This design was run with a modified .lib file in place of the original IHP SG13G2 PDK's. Gate delays, capacitances and power were changed (see the excerpt below), so these are not the results of the original IHP SG13G2. The PDK's .lef, .gds and wire RC files are unchanged.

## config.mk

```make
export PLATFORM = ihp-sg13g2
export DESIGN_NAME = fetch_decode_pipe
export DESIGN_NICKNAME = d
export VERILOG_FILES = /design/src/rtl/fetch_decode_pipe.sv
export SDC_FILE = /design/constraint.sdc
export NUM_CORES = 1
export LEC_CHECK = 0
export BUFFER_PORTS_ARGS = -buffer_cell sg13g2_buf_2
export CAP_MARGIN = 25
export CORE_UTILIZATION = 40
export DETAILED_ROUTE_END_ITERATION = 10
export LIB_FILES = /design/modified/sg13g2_stdcell_typ_1p20V_25C.lib
export PLACE_DENSITY = 0.69
export SYNTH_ARGS = -nofsm -noshare
export SYNTH_HDL_FRONTEND = slang
export SYNTH_SLANG_ARGS = --single-unit
```

## constraint.sdc

```tcl
create_clock -name clk -period 4.2 [get_ports clk]
set_clock_uncertainty 0.15 [all_clocks]
set_input_delay 1.26 -clock clk [delete_from_list [all_inputs] [get_ports clk]]
set_output_delay 1.26 -clock clk [all_outputs]
set_load 0.02 [all_outputs]
```

## src/rtl/fetch_decode_pipe.sv

```systemverilog
// -----------------------------------------------------------------------------
// fetch_decode_pipe
//
// Purpose:
//   Front end of a classic 5-stage MIPS-style pipeline. It holds the fetch PC
//   register, the IF/ID pipeline register and the ID/EX pipeline register.
//   The hazard unit drives its stall and flush controls, and decode drives its
//   branch and jump redirects.
//
// Optional feature:
//   STALL_CNT_EN - when defined, adds the StallCnt and FlushCnt outputs. These
//                  are saturating 16-bit counters of StallD and FlushE cycles.
//
// Ports:
//   clk            sole clock; all state updates on the rising edge
//   reset          asynchronous, active-high; clears all state immediately
//   StallF         hold the PC register
//   StallD         hold IF/ID; also blocks redirects and holds the PC
//   FlushE         load a bubble into ID/EX (highest priority for that stage)
//   PCSrcD         branch taken (resolved in decode); PCBranchD is its target
//   jumpD          jump in decode (beats a branch); PCJumpD is its target
//   InstrF         instruction-memory read data for PCF
//   CtrlD          decoded control bundle (CTRL_W bits)
//   RsD/RtD/RdD    decode register fields
//   PCF            fetch PC (instruction-memory address)
//   InstrD         IF/ID contents: instruction
//   PCPlus4D       IF/ID contents: fetch PC + 4
//   ValidD         IF/ID holds a real instruction
//   CtrlE          ID/EX contents: control bundle
//   RsE/RtE/RdE    ID/EX contents: register fields
//   ValidE         ID/EX holds a real instruction
//   StallCnt       StallD cycle count (STALL_CNT_EN only)
//   FlushCnt       FlushE cycle count (STALL_CNT_EN only)
//
// Handshake:
//   There is no valid/ready flow control here. Each stage's Valid bit moves
//   down the pipe alongside its data. Stalls hold a stage, and flushes replace
//   its contents with an all-zero bubble whose Valid bit is 0.
// -----------------------------------------------------------------------------
module fetch_decode_pipe #(
  parameter logic [31:0] RESET_PC = 32'h0000_0000,
  parameter int          CTRL_W   = 10
) (
  input  logic              clk,
  input  logic              reset,
  input  logic              StallF,
  input  logic              StallD,
  input  logic              FlushE,
  input  logic              PCSrcD,
  input  logic [31:0]       PCBranchD,
  input  logic              jumpD,
  input  logic [31:0]       PCJumpD,
  input  logic [31:0]       InstrF,
  input  logic [CTRL_W-1:0] CtrlD,
  input  logic [4:0]        RsD,
  input  logic [4:0]        RtD,
  input  logic [4:0]        RdD,
  output logic [31:0]       PCF,
  output logic [31:0]       InstrD,
  output logic [31:0]       PCPlus4D,
  output logic              ValidD,
  output logic              ValidE,
  output logic [CTRL_W-1:0] CtrlE,
  output logic [4:0]        RsE,
  output logic [4:0]        RtE,
  output logic [4:0]        RdE
`ifdef STALL_CNT_EN
  ,
  output logic [15:0]       StallCnt,
  output logic [15:0]       FlushCnt
`endif
);

  // ---------------------------------------------------------------------------
  // Fetch: PC register
  // ---------------------------------------------------------------------------
  logic [31:0] pc_q, pc_d;
  logic [31:0] pc_plus4;
  logic        redirect;

  assign pc_plus4 = pc_q + 32'd4;  // wraps naturally at 2^32

  // The redirect is ignored while decode is stalled, because the branch
  // operands may not yet be forwarded. In that case the PC also holds.
  assign redirect = ~StallD & (jumpD | PCSrcD);

  always_comb begin
    pc_d = pc_q;
    if (!StallF && !StallD) begin
      if (jumpD) begin
        pc_d = PCJumpD;
      end else if (PCSrcD) begin
        pc_d = PCBranchD;
      end else begin
        pc_d = pc_plus4;
      end
    end
  end

  always_ff @(posedge clk or posedge reset) begin
    if (reset) begin
      pc_q <= RESET_PC;
    end else begin
      pc_q <= pc_d;
    end
  end

  // ---------------------------------------------------------------------------
  // IF/ID register
  // ---------------------------------------------------------------------------
  logic [31:0] ifid_instr_q, ifid_instr_d;
  logic [31:0] ifid_pc4_q,   ifid_pc4_d;
  logic        ifid_valid_q, ifid_valid_d;

  always_comb begin
    ifid_instr_d = ifid_instr_q;
    ifid_pc4_d   = ifid_pc4_q;
    ifid_valid_d = ifid_valid_q;
    if (!StallD) begin
      if (redirect) begin
        // The instruction fetched behind a taken branch/jump is squashed.
        ifid_instr_d = 32'd0;
        ifid_pc4_d   = 32'd0;
        ifid_valid_d = 1'b0;
      end else begin
        // With StallF=1 this captures the same fetch again (a duplicate).
        // The hazard unit is expected never to request that combination.
        ifid_instr_d = InstrF;
        ifid_pc4_d   = pc_plus4;
        ifid_valid_d = 1'b1;
      end
    end
  end

  always_ff @(posedge clk or posedge reset) begin
    if (reset) begin
      ifid_instr_q <= 32'd0;
      ifid_pc4_q   <= 32'd0;
      ifid_valid_q <= 1'b0;
    end else begin
      ifid_instr_q <= ifid_instr_d;
      ifid_pc4_q   <= ifid_pc4_d;
      ifid_valid_q <= ifid_valid_d;
    end
  end

  // ---------------------------------------------------------------------------
  // ID/EX register (never stalls; FlushE inserts a bubble)
  // ---------------------------------------------------------------------------
  logic [CTRL_W-1:0] idex_ctrl_q,  idex_ctrl_d;
  logic [4:0]        idex_rs_q,    idex_rs_d;
  logic [4:0]        idex_rt_q,    idex_rt_d;
  logic [4:0]        idex_rd_q,    idex_rd_d;
  logic              idex_valid_q, idex_valid_d;

  always_comb begin
    idex_ctrl_d  = CtrlD;
    idex_rs_d    = RsD;
    idex_rt_d    = RtD;
    idex_rd_d    = RdD;
    idex_valid_d = ifid_valid_q;
    if (FlushE) begin
      idex_ctrl_d  = '0;
      idex_rs_d    = 5'd0;
      idex_rt_d    = 5'd0;
      idex_rd_d    = 5'd0;
      idex_valid_d = 1'b0;
    end
  end

  always_ff @(posedge clk or posedge reset) begin
    if (reset) begin
      idex_ctrl_q  <= '0;
      idex_rs_q    <= 5'd0;
      idex_rt_q    <= 5'd0;
      idex_rd_q    <= 5'd0;
      idex_valid_q <= 1'b0;
    end else begin
      idex_ctrl_q  <= idex_ctrl_d;
      idex_rs_q    <= idex_rs_d;
      idex_rt_q    <= idex_rt_d;
      idex_rd_q    <= idex_rd_d;
      idex_valid_q <= idex_valid_d;
    end
  end

  // ---------------------------------------------------------------------------
  // Optional stall/flush event counters (saturating)
  // ---------------------------------------------------------------------------
`ifdef STALL_CNT_EN
  logic [15:0] stall_cnt_q, stall_cnt_d;
  logic [15:0] flush_cnt_q, flush_cnt_d;

  always_comb begin
    stall_cnt_d = stall_cnt_q;
    flush_cnt_d = flush_cnt_q;
    if (StallD && (stall_cnt_q != 16'hFFFF)) begin
      stall_cnt_d = stall_cnt_q + 16'd1;
    end
    if (FlushE && (flush_cnt_q != 16'hFFFF)) begin
      flush_cnt_d = flush_cnt_q + 16'd1;
    end
  end

  always_ff @(posedge clk or posedge reset) begin
    if (reset) begin
      stall_cnt_q <= 16'd0;
      flush_cnt_q <= 16'd0;
    end else begin
      stall_cnt_q <= stall_cnt_d;
      flush_cnt_q <= flush_cnt_d;
    end
  end

  assign StallCnt = stall_cnt_q;
  assign FlushCnt = flush_cnt_q;
`endif

  // ---------------------------------------------------------------------------
  // Outputs
  // ---------------------------------------------------------------------------
  assign PCF      = pc_q;
  assign InstrD   = ifid_instr_q;
  assign PCPlus4D = ifid_pc4_q;
  assign ValidD   = ifid_valid_q;
  assign CtrlE    = idex_ctrl_q;
  assign RsE      = idex_rs_q;
  assign RtE      = idex_rt_q;
  assign RdE      = idex_rd_q;
  assign ValidE   = idex_valid_q;

endmodule
```

## ihp-sg13g2_excerpts/config.mk

```make
# From ihp-sg13g2/config.mk (excerpt)
# The design's config.mk overrides what is set with ?=.
export DONT_USE_CELLS += \
sg13g2_lgcp_1 \
sg13g2_sighold \
sg13g2_slgcp_1 \
sg13g2_dfrbp_2
export IO_PLACER_V ?= Metal2
export IO_PLACER_H ?= Metal3
export MIN_ROUTING_LAYER    ?= Metal2
export MAX_ROUTING_LAYER    ?= Metal5
```

## ihp-sg13g2_excerpts/tech.lef

```lef
# From ihp-sg13g2/lef/sg13g2_tech.lef (excerpt)
LAYER Metal2
  TYPE ROUTING ;
  DIRECTION VERTICAL ;
  PITCH 0.48 ;
  WIDTH 0.20 ;
END Metal2
LAYER Metal3
  TYPE ROUTING ;
  DIRECTION HORIZONTAL ;
  PITCH 0.42 ;
  WIDTH 0.20 ;
END Metal3
LAYER Metal4
  TYPE ROUTING ;
  DIRECTION VERTICAL ;
  PITCH 0.48 ;
  WIDTH 0.20 ;
END Metal4
LAYER Metal5
  TYPE ROUTING ;
  DIRECTION HORIZONTAL ;
  PITCH 0.42 ;
  WIDTH 0.20 ;
END Metal5
# From ihp-sg13g2/lef/sg13g2_stdcell.lef (excerpt)
SITE CoreSite
  CLASS CORE ;
  SIZE 0.48 BY 3.78 ;
END CoreSite
```

## ihp-sg13g2_excerpts/setRC.tcl

```tcl
# From ihp-sg13g2/setRC.tcl (excerpt)
# kohm/um and pF/um, for estimates until the routed wires are extracted.
set_layer_rc -layer Metal2 -resistance 2.53519E-03 -capacitance 1.69121E-04
set_layer_rc -layer Metal3 -resistance 1.54329E-03 -capacitance 1.82832E-04
set_layer_rc -layer Metal4 -resistance 6.31424E-04 -capacitance 1.66454E-04
set_layer_rc -layer Metal5 -resistance 6.84051E-04 -capacitance 8.57431E-05
set_wire_rc -signal -resistance 2.07259E-03 -capacitance 1.73072E-04
set_wire_rc -clock -resistance 2.48603E-03 -capacitance 1.44812E-04
```

## ihp-sg13g2_excerpts/modified/cells.lib

```liberty
/* Modified .lib (not the original IHP SG13G2 values) */
/* Excerpt of the modified library that the flow read. It holds, for a selection of cell families,
   the type with the most instances after synthesis of run 1. It also covers part of the worst setup
   path after synthesis of run 1. Delay tables are given for some arcs of that path, cut to the rows
   and columns near its slews and loads. Further tables are examples, with their first few index
   points only. Everything else is left out. */
/* /design/modified/sg13g2_stdcell_typ_1p20V_25C.lib (modified) */
library (sg13g2_stdcell_typ_1p20V_25C) {
  delay_model : table_lookup;
  capacitive_load_unit (1,pf);
  leakage_power_unit : "1pW";
  time_unit : "1ns";
  voltage_unit : "1V";
  input_threshold_pct_fall : 50;
  input_threshold_pct_rise : 50;
  nom_voltage : 1.2;
  output_threshold_pct_fall : 50;
  output_threshold_pct_rise : 50;
  slew_lower_threshold_pct_fall : 20;
  slew_lower_threshold_pct_rise : 20;
  slew_upper_threshold_pct_fall : 80;
  slew_upper_threshold_pct_rise : 80;
  power_lut_template (POWER_7x7ds1) {
    variable_1 : input_transition_time;
    variable_2 : total_output_net_capacitance;
  }
  lu_table_template (TIMING_DELAY_7x7ds1) {
    variable_1 : input_net_transition;
    variable_2 : total_output_net_capacitance;
  }
  power_lut_template (passive_POWER_7x1ds1) {
    variable_1 : input_transition_time;
  }
  cell (sg13g2_a22oi_1) {
    area : 10.8486;
    cell_leakage_power : 123.59;
    pin (Y) {
      direction : "output";
      function : "!((A1*A2)+(B1*B2))";
      timing () {
        related_pin : "A1";
        timing_sense : negative_unate;
        timing_type : combinational;
        cell_rise (TIMING_DELAY_7x7ds1) {
          index_1 ("0.0186, 0.0966");
          index_2 ("0.001, 0.0234, 0.039");
          values ( \
            "0.0605643, 0.207816, 0.30883", \
            "0.0918714, 0.245119, 0.34655" \
          );
        }
      }
    }
    pin (A1) {
      direction : "input";
      capacitance : 0.00344501;
    }
    pin (A2) {
      direction : "input";
      capacitance : 0.00343622;
    }
    pin (B1) {
      direction : "input";
      capacitance : 0.00337204;
    }
    pin (B2) {
      direction : "input";
      capacitance : 0.00334708;
    }
  }
  cell (sg13g2_and2_1) {
    area : 9.072;
    cell_leakage_power : 147.243;
    pin (X) {
      direction : "output";
      function : "(A*B)";
      timing () {
        related_pin : "A";
        timing_sense : positive_unate;
        timing_type : combinational;
        cell_rise (TIMING_DELAY_7x7ds1) {
          index_1 ("0.0186, 0.0966, 0.174");
          index_2 ("0.001, 0.0234, 0.039");
          values ( \
            "0.0457453, 0.0932066, 0.123362", \
            "0.0679562, 0.116089, 0.146192", \
            "0.0825316, 0.131235, 0.161493" \
          );
        }
      }
    }
    pin (A) {
      direction : "input";
      capacitance : 0.00259341;
    }
    pin (B) {
      direction : "input";
      capacitance : 0.00258684;
    }
  }
  cell (sg13g2_buf_1) {
    area : 7.2576;
    cell_leakage_power : 116.936;
    pin (X) {
      direction : "output";
      function : "A";
      timing () {
        related_pin : "A";
        timing_sense : positive_unate;
        timing_type : combinational;
        cell_rise (TIMING_DELAY_7x7ds1) {
          index_1 ("0.0186, 0.0966, 0.174");
          index_2 ("0.001, 0.0234, 0.039, 0.0648");
          values ( \
            "0.055665, 0.129153, 0.177958, 0.258517", \
            "0.0929312, 0.167135, 0.21602, 0.296453", \
            "0.116243, 0.191272, 0.240064, 0.320632" \
          );
        }
        cell_fall (TIMING_DELAY_7x7ds1) {
          index_1 ("0.0186, 0.0966");
          index_2 ("0.0234, 0.039, 0.0648");
          values ( \
            "0.120838, 0.159907, 0.224188", \
            "0.159192, 0.198335, 0.262668" \
          );
        }
      }
    }
    pin (A) {
      direction : "input";
      capacitance : 0.00187861;
    }
  }
  cell (sg13g2_dfrbpq_1) {
    area : 48.9888;
    cell_leakage_power : 270.573;
    pin (Q) {
      direction : "output";
      function : "IQ";
      timing () {
        related_pin : "CLK";
        timing_sense : non_unate;
        timing_type : rising_edge;
        cell_rise (TIMING_DELAY_7x7ds1) {
          index_1 ("0.0186, 0.0966, 0.174");
          index_2 ("0.001, 0.0234");
          values ( \
            "0.112545, 0.15952", \
            "0.139596, 0.186985", \
            "0.158077, 0.20538" \
          );
        }
      }
    }
    pin (CLK) {
      direction : "input";
      capacitance : 0.00307434;
      internal_power () {
        rise_power (passive_POWER_7x1ds1) {
          index_1 ("0.0186, 0.0966");
          values ( \
            "0.00541293, 0.00522364" \
          );
        }
      }
    }
    pin (D) {
      direction : "input";
      capacitance : 0.00157578;
    }
    pin (RESET_B) {
      direction : "input";
      capacitance : 0.00564619;
    }
    ff (IQ,IQN) {
      clear : "RESET_B'";
      clocked_on : "CLK";
      next_state : "D";
    }
  }
  cell (sg13g2_inv_1) {
    area : 5.4432;
    cell_leakage_power : 63.6332;
    pin (Y) {
      direction : "output";
      function : "!(A)";
      timing () {
        related_pin : "A";
        timing_sense : negative_unate;
        timing_type : combinational;
        cell_rise (TIMING_DELAY_7x7ds1) {
          index_1 ("0.0186, 0.0966, 0.174");
          index_2 ("0.001, 0.0234, 0.039");
          values ( \
            "0.0263228, 0.108668, 0.164015", \
            "0.0509868, 0.163045, 0.220598", \
            "0.0633079, 0.206118, 0.270383" \
          );
        }
      }
    }
    pin (A) {
      direction : "input";
      capacitance : 0.0028101;
    }
  }
  cell (sg13g2_mux2_1) {
    area : 18.144;
    cell_leakage_power : 231.559;
    pin (X) {
      direction : "output";
      function : "(!S*A0)+(S*A1)";
      timing () {
        related_pin : "A0";
        timing_sense : positive_unate;
        timing_type : combinational;
        cell_rise (TIMING_DELAY_7x7ds1) {
          index_1 ("0.0186, 0.0966, 0.174");
          index_2 ("0.001, 0.0234");
          values ( \
            "0.0629876, 0.119291", \
            "0.0913016, 0.14787", \
            "0.110569, 0.16785" \
          );
        }
      }
    }
    pin (A0) {
      direction : "input";
      capacitance : 0.00308641;
    }
    pin (A1) {
      direction : "input";
      capacitance : 0.00320192;
    }
    pin (S) {
      direction : "input";
      capacitance : 0.00560584;
    }
  }
  cell (sg13g2_nand2_1) {
    area : 7.2576;
    cell_leakage_power : 54.4346;
    pin (Y) {
      direction : "output";
      function : "!(A*B)";
      internal_power () {
        related_pin : "B";
        rise_power (POWER_7x7ds1) {
          index_1 ("0.0186, 0.0966");
          index_2 ("0.001, 0.0234, 0.039");
          values ( \
            "0.00118925, 0.0012792, 0.00126416", \
            "0.00109625, 0.00119621, 0.00119938" \
          );
        }
      }
    }
    pin (A) {
      direction : "input";
      capacitance : 0.00328996;
    }
    pin (B) {
      direction : "input";
      capacitance : 0.00339506;
    }
  }
  cell (sg13g2_nand3_1) {
    area : 9.072;
    pin (Y) {
      direction : "output";
      function : "!(A*B*C)";
      timing () {
        related_pin : "B";
        timing_sense : negative_unate;
        timing_type : combinational;
        cell_rise (TIMING_DELAY_7x7ds1) {
          index_1 ("0.0186, 0.0966");
          index_2 ("0.001, 0.0234");
          values ( \
            "0.0310141, 0.0977501", \
            "0.0598994, 0.143244" \
          );
        }
        cell_fall (TIMING_DELAY_7x7ds1) {
          index_1 ("0.0966, 0.174");
          index_2 ("0.001, 0.0234, 0.039");
          values ( \
            "0.0832659, 0.234218, 0.332362", \
            "0.101259, 0.267342, 0.367199" \
          );
        }
      }
    }
    pin (A) {
      direction : "input";
      capacitance : 0.00328294;
    }
    pin (B) {
      direction : "input";
      capacitance : 0.00343082;
    }
    pin (C) {
      direction : "input";
      capacitance : 0.00339625;
    }
  }
  cell (sg13g2_nor2_1) {
    area : 7.2576;
    pin (Y) {
      direction : "output";
      function : "!(A+B)";
      timing () {
        related_pin : "B";
        timing_sense : negative_unate;
        timing_type : combinational;
        cell_rise (TIMING_DELAY_7x7ds1) {
          index_1 ("0.0186, 0.0966, 0.174, 0.3294");
          index_2 ("0.001, 0.0234");
          values ( \
            "0.0393425, 0.186351", \
            "0.0647333, 0.225539", \
            "0.0784484, 0.262458", \
            "0.0971656, 0.327301" \
          );
        }
      }
    }
    pin (A) {
      direction : "input";
      capacitance : 0.00279743;
    }
    pin (B) {
      direction : "input";
      capacitance : 0.00268554;
    }
  }
  cell (sg13g2_nor2b_1) {
    area : 9.072;
    cell_leakage_power : 121.14;
    pin (Y) {
      direction : "output";
      function : "!(A+!B_N)";
    }
    pin (A) {
      direction : "input";
      capacitance : 0.0026896;
    }
    pin (B_N) {
      direction : "input";
      capacitance : 0.00208466;
    }
  }
  cell (sg13g2_o21ai_1) {
    area : 9.072;
    cell_leakage_power : 134.238;
    pin (Y) {
      direction : "output";
      function : "!((A1+A2)*B1)";
      timing () {
        related_pin : "A1";
        timing_sense : negative_unate;
        timing_type : combinational;
        cell_rise (TIMING_DELAY_7x7ds1) {
          index_1 ("0.0186, 0.0966");
          index_2 ("0.001, 0.0234");
          values ( \
            "0.0641678, 0.214682", \
            "0.0915344, 0.245791" \
          );
        }
      }
      internal_power () {
        related_pin : "B1";
        rise_power (POWER_7x7ds1) {
          index_1 ("0.0186, 0.0966");
          index_2 ("0.001, 0.0234, 0.039");
          values ( \
            "0.00141543, 0.00184466, 0.00183829", \
            "0.00128725, 0.0016474, 0.00167997" \
          );
        }
      }
    }
    pin (A1) {
      direction : "input";
      capacitance : 0.00293325;
    }
    pin (A2) {
      direction : "input";
      capacitance : 0.00290632;
    }
    pin (B1) {
      direction : "input";
      capacitance : 0.00279238;
    }
  }
  cell (sg13g2_or4_1) {
    area : 14.5152;
    cell_leakage_power : 111.698;
    pin (X) {
      direction : "output";
      function : "(A+B+C+D)";
      timing () {
        related_pin : "A";
        timing_sense : positive_unate;
        timing_type : combinational;
        cell_rise (TIMING_DELAY_7x7ds1) {
          index_1 ("0.0186, 0.0966");
          index_2 ("0.001, 0.0234");
          values ( \
            "0.060795, 0.123472", \
            "0.099567, 0.162106" \
          );
        }
      }
    }
    pin (A) {
      direction : "input";
      capacitance : 0.00227731;
    }
    pin (B) {
      direction : "input";
      capacitance : 0.00219749;
    }
    pin (C) {
      direction : "input";
      capacitance : 0.00216866;
    }
    pin (D) {
      direction : "input";
      capacitance : 0.00209642;
    }
  }
  cell (sg13g2_xnor2_1) {
    area : 14.5152;
    cell_leakage_power : 97.3835;
    pin (Y) {
      direction : "output";
      function : "!(A^B)";
      timing () {
        related_pin : "A";
        timing_sense : non_unate;
        timing_type : combinational;
        cell_rise (TIMING_DELAY_7x7ds1) {
          index_1 ("0.0186, 0.0966, 0.174");
          index_2 ("0.001, 0.0234, 0.039");
          values ( \
            "0.069083, 0.236747, 0.350961", \
            "0.104061, 0.2776, 0.392276", \
            "0.12579, 0.312886, 0.428553" \
          );
        }
      }
    }
    pin (A) {
      direction : "input";
      capacitance : 0.00590288;
    }
    pin (B) {
      direction : "input";
      capacitance : 0.00534273;
    }
  }
}
```

Results with the modified .lib:
# Word level (Yosys, flattened, before mapping)

Index checks and enable logic that the tools add are counted.

Add/subtract/negate cells: 1
Muxes and demuxes: 10
Bitwise gates (word level): 3
Reductions and logical operators: 3

Operators by type and width:

| operator                                                        | number |
|---|---|
| 32-bit 2-to-1 mux                                               | 4 |
| 32-bit by 3-bit adder with 32-bit output, second input constant | 1 |
| 5-bit 2-to-1 mux                                                | 3 |
| 10-bit 2-to-1 mux                                               | 1 |
| 1-bit logical NOT                                               | 2 |
| 1-bit 2-to-1 mux                                                | 2 |
| 1-bit bitwise AND                                               | 1 |
| 1-bit logical AND                                               | 1 |
| 1-bit NOT                                                       | 1 |
| 1-bit OR                                                        | 1 |

Register bits after elaboration: 123
Input port bits: 128
Output and inout port bits: 123
Word-level logic and storage cells: 26

# Depth between registers and ports, before layout

Gate-level depths: netlist of run 1.

Depth in word-level cells: 3
Depth in mapped cells: 8
Mapped depth without buffers: 5

# Worst setup path after synthesis of run 1

No wires, ideal clock.

Path kind: input port to flip-flop
From: input jumpD
To: register pc_q[21], in the netlist PCF[21]
Setup time: 0.087 ns
Arrival: 2.122 ns
Path slack: 1.841 ns
Cell stages on the path: 7
Buffers on the path: 4
Cells stage by stage: buf_1 nor2_1 buf_1 buf_1 buf_1 nand3_1 nand3_1

Longest elaborated chain between the ends: 1

RTL lines:

| item                 | RTL line | text |
|---|---|---|
| from (decl)          | 51       | `input logic jumpD,` |
| 32-bit 2-to-1 mux    | 90       | `if (jumpD) begin` |
| to (signal assigned) | 104      | `pc_q <= pc_d;` |
| to (decl)            | 77       | `logic [31:0] pc_q, pc_d;` |

No other way between the ends.
A chain may end at the register's enable or synchronous reset.

# Final worst setup path of run 1

From: input PCSrcD
To: register ifid_instr_q[3], in the netlist InstrD[3]

Longest elaborated chain between the ends: 3

RTL lines:

| item                 | RTL line | text |
|---|---|---|
| from (decl)          | 49       | `input logic PCSrcD,` |
| 1-bit OR             | 85       | `assign redirect = ~StallD & (jumpD \| PCSrcD);` |
| 1-bit bitwise AND    | 85       |  |
| 32-bit 2-to-1 mux    | 120      | `if (redirect) begin` |
| to (signal assigned) | 141      | `ifid_instr_q <= ifid_instr_d;` |
| to (decl)            | 111      | `logic [31:0] ifid_instr_q, ifid_instr_d;` |

No other way between the ends.

# The excerpt's cells in the synthesized netlist of run 1

Instances and area:

| library cell                  | number | area (um^2) |
|---|---|---|
| dfrbpq_1                      | 123    | 6025.6 |
| nand2_1                       | 116    | 841.9 |
| o21ai_1                       | 90     | 816.5 |
| buf_1                         | 55     | 399.2 |
| nand3_1                       | 35     | 317.5 |
| nor2b_1                       | 28     | 254.0 |
| a22oi_1                       | 25     | 271.2 |
| nor2_1                        | 22     | 159.7 |
| inv_1                         | 18     | 98.0 |
| or4_1                         | 11     | 159.7 |
| xnor2_1                       | 11     | 159.7 |
| and2_1                        | 7      | 63.5 |
| mux2_1                        | 2      | 36.3 |
| types not in the excerpt (19) | 134    | 1623.9 |
| total                         | 677    | 11226.6 |

# Cell delays on the worst setup path before layout of run 1

No wires, ideal clock.

Path kind: input port to flip-flop
Input arrival: 1.2600 ns

Arc by arc:

| library cell | pins   | transitions  | slew at the input (ns) | load capacitance (pF) | cell delay (ns) | arrival at the output (ns) |
|---|---|---|---|---|---|---|
| buf_1        | A -> X | fall -> fall | 0.0000                 | 0.0276                | 0.1221          | 1.3821 |
| nor2_1       | B -> Y | fall -> rise | 0.1032                 | 0.0019                | 0.0725          | 1.4546 |
| buf_1        | A -> X | rise -> rise | 0.0574                 | 0.0126                | 0.1124          | 1.5670 |
| buf_1        | A -> X | rise -> rise | 0.0690                 | 0.0282                | 0.1688          | 1.7357 |
| buf_1        | A -> X | rise -> rise | 0.1380                 | 0.0347                | 0.2155          | 1.9512 |
| nand3_1      | B -> Y | rise -> fall | 0.1678                 | 0.0033                | 0.1168          | 2.0681 |
| nand3_1      | B -> Y | fall -> rise | 0.0740                 | 0.0016                | 0.0535          | 2.1216 |

Arrival: 2.1216 ns
Required time: 3.9628 ns
Path slack: 1.8412 ns

Results with the modified .lib:
==> results of run 1 <==
[cells in the final DEF, fill, tap and decap left out, types with 13 or more instances in the layout]
master and n:
o21ai_1 90, buf_1 84, nand2_1 116, nor2b_1 28, a21o_1 18, buf_16 16, nor2_1 22, a22oi_1 25
nand3_1 35, nand4_1 20, buf_8 33, nor3_1 13, inv_1 17, dfrbpq_1 123, a21oi_1 25, buf_2 250
[cell families (layout without fill, tap and decap cells)]
| group | count (synthesis) | in the layout | synth area share, % |
|---|---|---|---|
| AND/OR/NAND/NOR | 282 | 282 | 22.3 |
| AO/OA/AOI/OAI | 163 | 163 | 14.4 |
| flip-flops | 123 | 123 | 53.7 |
| buffers and inverters | 88 | 406 | 6.82 |
| XOR/XNOR | 19 | 19 | 2.46 |
| multiplexers | 2 | 2 | 0.323 |
[where the power goes]
group / switching (mW) / internal, mW / total, mW
logic: 0.243 / 0.102 / 0.346
clock network: 0.431 / 0.631 / 1.06
registers: 0.0691 / 0.843 / 0.912
[sequential cells by signal, summed over array words and instances (netlist names)]
| register | count |
|---|---|
| RsE | 5 |
| RdE | 5 |
| PCPlus4D | 32 |
| ValidD | 1 |
| RtE | 5 |
| InstrD | 32 |
| PCF | 32 |
| ValidE | 1 |
| CtrlE | 10 |
[worst max-delay path: cells and delay by family]
kind / cells / cell delay, ns
buffers and inverters: 5 / 1.03
and+or+nand+nor: 2 / 0.27
AOI/OAI and AO/OA: 1 / 0.10
[cell type report]
class,count,area (µm²)
clock buffer,54,1580
fill,1509,12100
inverter,18,99.8
multi-input combinational,466,4440
sequential,123,6030
timing repair buffer,334,2880
[routing by layer]
| layer | global-route usage (%) | wire length, µm | vias up |
|---|---|---|---|
| Metal5 | 0 | 0 | - |
| Metal4 | 0.162 | 797 | 0 |
| Metal3 | 15.6 | 13500 | 126 |
| Metal2 | 22.4 | 14900 | 2702 |
| Metal1 | - | - | 3067 |
[final timing paths]
kind,to,slack [ns],cells past startpoint
max in group asynchronous,PCPlus4D[31],1.95,6
min in group asynchronous,PCPlus4D[21],1.15,3
setup / recovery,InstrD[3],1.69,8
hold / removal,InstrD[23],0.07,2
hold reg to reg,InstrD[23],0.07,2
setup reg to reg,PCPlus4D[25],1.81,7
[stage by stage]
stage | util, % | worst slack, ns | area [µm²] | total power [mW]
3_3_place_gp | 49.5 | 1.36 | 13400 | 1.26
2_1_floorplan | - | 1.20 | 11200 | 1.13
4_1_cts | 55.3 | 1.72 | 15000 | 2.34
5_1_grt | 55.3 | 1.57 | 15000 | 2.44
3_5_place_dp | 49.5 | 1.31 | 13400 | 1.27
6_report | 55.3 | 1.69 | 15000 | 2.32
==> flow_summary.ini, run 1 <==
[status]
status = complete, but fails checks
violations = max-fanout violations

[die]
pin_count = 251
tap_cells = 0
die-area_mm2 = 0.0410
core-area_mm2 = 0.0272
start_util_pct = 41.4
row_count = 43
die_y_um = 203
dieWidth_um = 203

[finish]
finalNonFillerCells = 995
drive_gt1_share_pct = 31.2
diodes = 0
areaGrowthSynthToFinish_pct = 33.7
nets = 1120

[synth]
synth_largest_area_cell = dfrbpq_1
synth.top_cells.by_area = dfrbpq_1, nand2_1, o21ai_1, buf_1, nand3_1
seq_area_frac_synth_pct = 53.7
syn_area_per_cell_um2 = 16.6
yosysMostFrequentCell = dfrbpq_1
synthesis.nets = 805
synth-seq-cells = 123
synth_cell_type_count = 32
synth_top_cells_by_count = dfrbpq_1, nand2_1, o21ai_1
synth_cells = 677
synth_flop_cell = dfrbpq_1
synth_top_cell_area_share_pct = 53.7
netlist_area_mm2 = 0.0112
yosysWarnings = 1

[flow_run]
cap_violations = 0

[clocking]
cts.clk_slew.worst_paths_ns = 0.03
cts_buffers = 49
htree_levels = 5
root_buffer = buf_8
cts_setup_buffers = 0
clkLatencyLatePin_ns = 0.40
cts_sinks = 123
cts_max_path_buffers = 3
post_cts_resize_count = 0
cts_tree = done
cts_hold_buf = 0

[place]
dp.cells = 941
io_buffers = 250
post-dp-hpwl_um = 23100
gp_congestion = 0.589

[sta]
min_period_ns = 2.51
max_freq_mhz = 399
finalSetupViolCount = 0
drv_fanout = 1
tightest_slew_ns = 0.622
drv_slew = 0
max_slew_margin_pct = 75.2
hold_slack_ns = 0.0740
grt_setup_unrepaired = false
period_share_pct = 59.7
fin_setup_tns_ns = 0
final-hold-violation-count = 0

[setup_path]
reg2reg_from = PCF[4]
endpoint_kind = register
startpoint_type = input port
cpPeakStageDelay_ns = 0.25
critical_path.cell_chain = buf_2, nor2_1, buf_1, buf_1, buf_1, buf_1, nand2_1, o21ai_1
cpMostUsedCell = buf_1
cp_data_arrival_time_ns = 2.66
worst-path-max-fanout = 8
cpMaxStageDelayCell = buf_1
worst-setup-path-type = in -> reg
startpoint = PCSrcD
cp_data_required_time_ns = 4.35

[drt]
first_iter_violations = 263
drtAntennaViolNets = 0
drc = 0
routed_via_density = 5.92
wl_per_cell_um = 29.3
wl_um = 29200
first_pass_iters = 4
vias = 5895

[grt]
overflow = 0
grt_max_degree = 17
grt_pass1_vias = 6155
antenna_found_initial = 0
grt_pass1_wl_um = 43700
grt_usage_pct = 9.36

[power]
p_per_area_mw_per_mm2 = 155
ir_worst_vdd_mv = 1.53
p_leak_nw = 647

[hold_path]
worstHoldStart = InstrD[23]
holdCritPathClass = reg -> reg
No activity file was read; power rests on OpenSTA's default activity.
==> run 2, diff against run 1 <==
==> constraint.sdc (replaced) <==
create_clock -name clk -period 2.1 [get_ports clk]
set_clock_uncertainty 0.15 [all_clocks]
set_input_delay 0.63 -clock clk [delete_from_list [all_inputs] [get_ports clk]]
set_output_delay 0.63 -clock clk [all_outputs]
set_load 0.02 [all_outputs]
Results with the modified .lib:
==> flow_summary.ini, run 2 (synthesized netlist as in run 1, its figures left out) <==
[sta]
min_period_ns = 1.81
drv_slew = 0
period_share_pct = 86.2
drv_fanout = 1
tightest_slew_ns = 0.331
grt_setup_unrepaired = false
final-hold-violation-count = 0
max_slew_margin_pct = 86.8
fin_setup_tns_ns = 0
finalSetupViolCount = 0
max_freq_mhz = 553

[grt]
grt_max_degree = 17
busiest_layer = Metal2
gr-usage-metal3_pct = 15.6
overflow = 0
grt_pass1_vias = 6083
grt_pass1_wl_um = 43500
grt_use_metal4_pct = 0.151
grt_use_metal2_pct = 22.4
antenna_found_initial = 0
grt_usage_pct = 9.36

[die]
die_y_um = 203
pin_count = 251
die-area_mm2 = 0.0410
tap_cells = 0
dieWidth_um = 203
core-area_mm2 = 0.0272
start_util_pct = 41.4
row_count = 43

[clocking]
cts_hold_buf = 0
clkLatencyLatePin_ns = 0.39
htree_levels = 5
cts_tree = done
cts_buffers = 49
root_buffer = buf_8
post_cts_resize_count = 0
cts_sinks = 123
cts_setup_buffers = 0
cts_max_path_buffers = 3
cts.clk_slew.worst_paths_ns = 0.03

[finish]
nets = 1136
areaGrowthSynthToFinish_pct = 34.9
final_cell_mix = buf_2, dfrbpq_1, nand2_1, buf_1, o21ai_1
ff_latch_area_mm2 = 0.00603
diodes = 0
finalNonFillerCells = 1011
nFillCells = 1503
drive_gt1_share_pct = 31.2
mostFrequentLayoutCell = buf_2
multiInputGateArea_mm2 = 0.00444

[setup_path]
worst-path-max-fanout = 8
cpLargestDelayFamily = simple AND/OR/NAND/NOR gates
cpMaxStageDelayCell = nand4_1
startpoint = PCF[3]
critical_path.cell_chain = nand4_1, nor3_1, buf_1, buf_1, nand3_1, xor2_1, o21ai_1
cpPeakStageDelay_ns = 0.31
cp_data_arrival_time_ns = 1.95
r2r_setup_slack_ns = 0.29
worst-setup-path-type = reg -> reg
endpoint_kind = register
cpMostUsedCell = buf_1
critPathBufInv = 2
reg2reg_from = PCF[3]
startpoint_type = register
cp_data_required_time_ns = 2.24

[power]
ir_worst_vdd_mv = 4.57
p_per_area_mw_per_mm2 = 308
p_leak_nw = 643

[flow_run]
cap_violations = 0

[drt]
first_iter_violations = 351
drtAntennaViolNets = 0
wl_um = 29200
first_pass_iters = 5
vias = 5865
routed_via_density = 5.80
drc = 0
wl_per_cell_um = 28.9

[hold_path]
holdCritPathClass = reg -> reg
worstHoldStart = InstrD[13]

[status]
violations = max-fanout violations
status = complete, but fails checks

[place]
gp_congestion = 0.579
dp.cells = 957
io_buffers = 250
post-dp-hpwl_um = 23300
-- run 2: changes by cell type in the layout (fill, tap and decap cells not counted) --
| cell | previous run | this run |
|---|---|---|
| inv_4 | 0 | 1 |
| inv_2 | 1 | 0 |
| buf_1 | 84 | 95 |
| buf_2 | 250 | 255 |
-- run 2: final timing paths --
check,endpoint,depth (start not counted)
worst max-delay path,PCPlus4D[23],7
worst min-delay path,InstrD[13],2
worst max register to register,PCPlus4D[23],7
worst min register to register,InstrD[13],2
max in group asynchronous,InstrD[13],4
min in group asynchronous,PCPlus4D[23],3
-- run 2: per-layer routing --
metal	routed length [µm]	vias up
Metal1	-	3095
Metal2	14900	2666
Metal3	13700	104
Metal4	668	0
Metal5	0	-
-- run 2: tightest hold or removal path, delay by kind of cell, from the launching register on --
kind	cells	cell delay, ns
flip-flops	1	0.12
AND/OR/NAND/NOR	1	0.04
AO/OA/AOI/OAI	1	0.04
-- run 2: final cells by class --
class,count,area share [%]
Multi-Input combinational cell,466,29.3
Sequential cell,123,39.8
Timing Repair Buffer,350,19.8
Clock buffer,54,10.4
Inverter,18,0.683
-- run 2: power by group --
part | total [mW] | switching, mW | internal, mW
clock network | 2.14 | 0.873 | 1.26
registers | 1.82 | 0.137 | 1.69
logic | 0.701 | 0.494 | 0.207
-- run 2: metrics by stage --
stage	cell area, µm²	setup WS (ns)	total power [mW]	hold WS (ns)	utilization (%)
final	15100	0.291	4.66	0.0714	55.8
after detailed placement	13600	0.221	2.54	0.0691	50.0
after global placement	13600	0.265	2.53	0.0666	50.0
after floorplan	11200	0.371	2.25	0.105	-
after CTS	15100	0.300	4.69	0.0751	55.8
after global routing	15100	0.135	4.90	0.0855	55.8
==> run 3, diff against run 2 <==
--- a/config.mk
+++ b/config.mk
@@ -10,7 +10,9 @@
 export CORE_UTILIZATION = 40
 export DETAILED_ROUTE_END_ITERATION = 10
 export LIB_FILES = /design/modified/sg13g2_stdcell_typ_1p20V_25C.lib
+export MAX_ROUTING_LAYER = Metal4
 export PLACE_DENSITY = 0.69
+export REMOVE_ABC_BUFFERS = 1
 export SYNTH_ARGS = -nofsm -noshare
 export SYNTH_HDL_FRONTEND = slang
 export SYNTH_SLANG_ARGS = --single-unit
Results with the modified .lib:
==> flow_summary.ini, run 3 (synthesized netlist as in run 1, its figures left out) <==
[finish]
nFillCells = 1517
multiInputGateArea_mm2 = 0.00444
nets = 1145
drive_gt1_share_pct = 32.5
mostFrequentLayoutCell = buf_2
final_cell_mix = buf_2, dfrbpq_1, nand2_1, o21ai_1, buf_1
ff_latch_area_mm2 = 0.00603
areaGrowthSynthToFinish_pct = 35.7
diodes = 0

[place]
post-dp-hpwl_um = 23700
io_buffers = 250
gp_congestion = 0.745

[sta]
grt_setup_unrepaired = false
drv_slew = 0
drv_fanout = 1
max_freq_mhz = 584
finalSetupViolCount = 0
tightest_slew_ns = 0.335
final-hold-violation-count = 0
period_share_pct = 81.5
min_period_ns = 1.71
hold_slack_ns = 0.0750
max_slew_margin_pct = 86.7

[clocking]
clkLatencyLatePin_ns = 0.39
cts_buffers = 49
htree_levels = 5
cts.clk_slew.worst_paths_ns = 0.03
cts_tree = done
root_buffer = buf_8
post_cts_resize_count = 0
cts_hold_buf = 0
cts_setup_buffers = 0
cts_sinks = 123
cts_max_path_buffers = 3

[grt]
grt_max_degree = 17
grt_usage_pct = 13.3
overflow = 0
grt_pass1_vias = 6134
grt_pass1_wl_um = 44800
antenna_found_initial = 0

[flow_run]
cap_violations = 0

[die]
die-area_mm2 = 0.0410
pin_count = 251
row_count = 43
start_util_pct = 41.4
tap_cells = 0
die_y_um = 203
dieWidth_um = 203
core-area_mm2 = 0.0272

[drt]
dr_wl_metal3_um = 13800
wl_metal4_um = 725
wl_metal2_um = 15300
wl_per_cell_um = 29.2
drc = 0
routed_via_density = 5.87
wl_um = 29800
first_iter_violations = 370
drtAntennaViolNets = 0
vias = 5984
first_pass_iters = 4

[power]
finalPower_mw = 4.65
p_leak_nw = 639
ir_worst_vdd_mv = 8.49
p_per_area_mw_per_mm2 = 305

[status]
violations = max-fanout violations
status = complete, but fails checks

[setup_path]
worst-setup-path-type = reg -> reg
cp_data_arrival_time_ns = 1.85
worst-path-max-fanout = 8
cp_data_required_time_ns = 2.24
endpoint_kind = register
startpoint_type = register
startpoint = PCF[3]
reg2reg_from = PCF[3]

[hold_path]
holdCritPathClass = reg -> reg
worstHoldStart = InstrD[8]
==> run 3: layout make-up <==
class                           instances  area share [%]
Multi-Input combinational cell        466            29.1
Timing Repair Buffer                  359            20.4
Sequential cell                       123            39.5
Inverter                               18           0.643
Clock buffer                           54            10.3
==> run 3: per-stage QoR <==
stage               instances  TNS [ns]  util [%]  setup WS (ns)  instance area [µm²]
finish                   1020         0      56.1          0.389                15200
CTS                      1020         0      56.1          0.397                15200
global placement          966         0      50.3          0.237                13700
detailed placement        966         0      50.3          0.183                13700
floorplan                 607   -264.62         -          -1.66                10600
global route             1020         0      56.1          0.226                15200
==> run 3: worst paths after layout <==
kind / endpoint / slack [ns] / cells after the start
min reg2reg: InstrD[8] / 0.07 / 2
max: PCPlus4D[30] / 0.39 / 7
max reg2reg: PCPlus4D[30] / 0.39 / 7
min in group asynchronous: RtE[2] / 0.48 / 2
min: InstrD[8] / 0.07 / 2
max in group asynchronous: InstrD[0] / 0.78 / 4
==> run 3: worst max-delay path, cell delays in order (launching register included) <==
cell,delay (ns)
dfrbpq_1,0.20
nand4_1,0.19
buf_1,0.16
nor4_2,0.32
nand4_1,0.18
buf_1,0.18
xnor2_1,0.15
o21ai_1,0.08
==> run 3: power by group <==
| group | switching, mW | internal [mW] |
|---|---|---|
| Combinational | 0.486 | 0.210 |
| Sequential | 0.145 | 1.69 |
| Clock | 0.858 | 1.26 |
==> run 3: layer usage <==
layer   vias up  part of all wire, %  GRT usage (%)
Metal5        -                    0              -
Metal4        0                  2.4          0.270
Metal3      104                   46           15.9
Metal2     2765                   51           23.0
Metal1     3115                    -              -
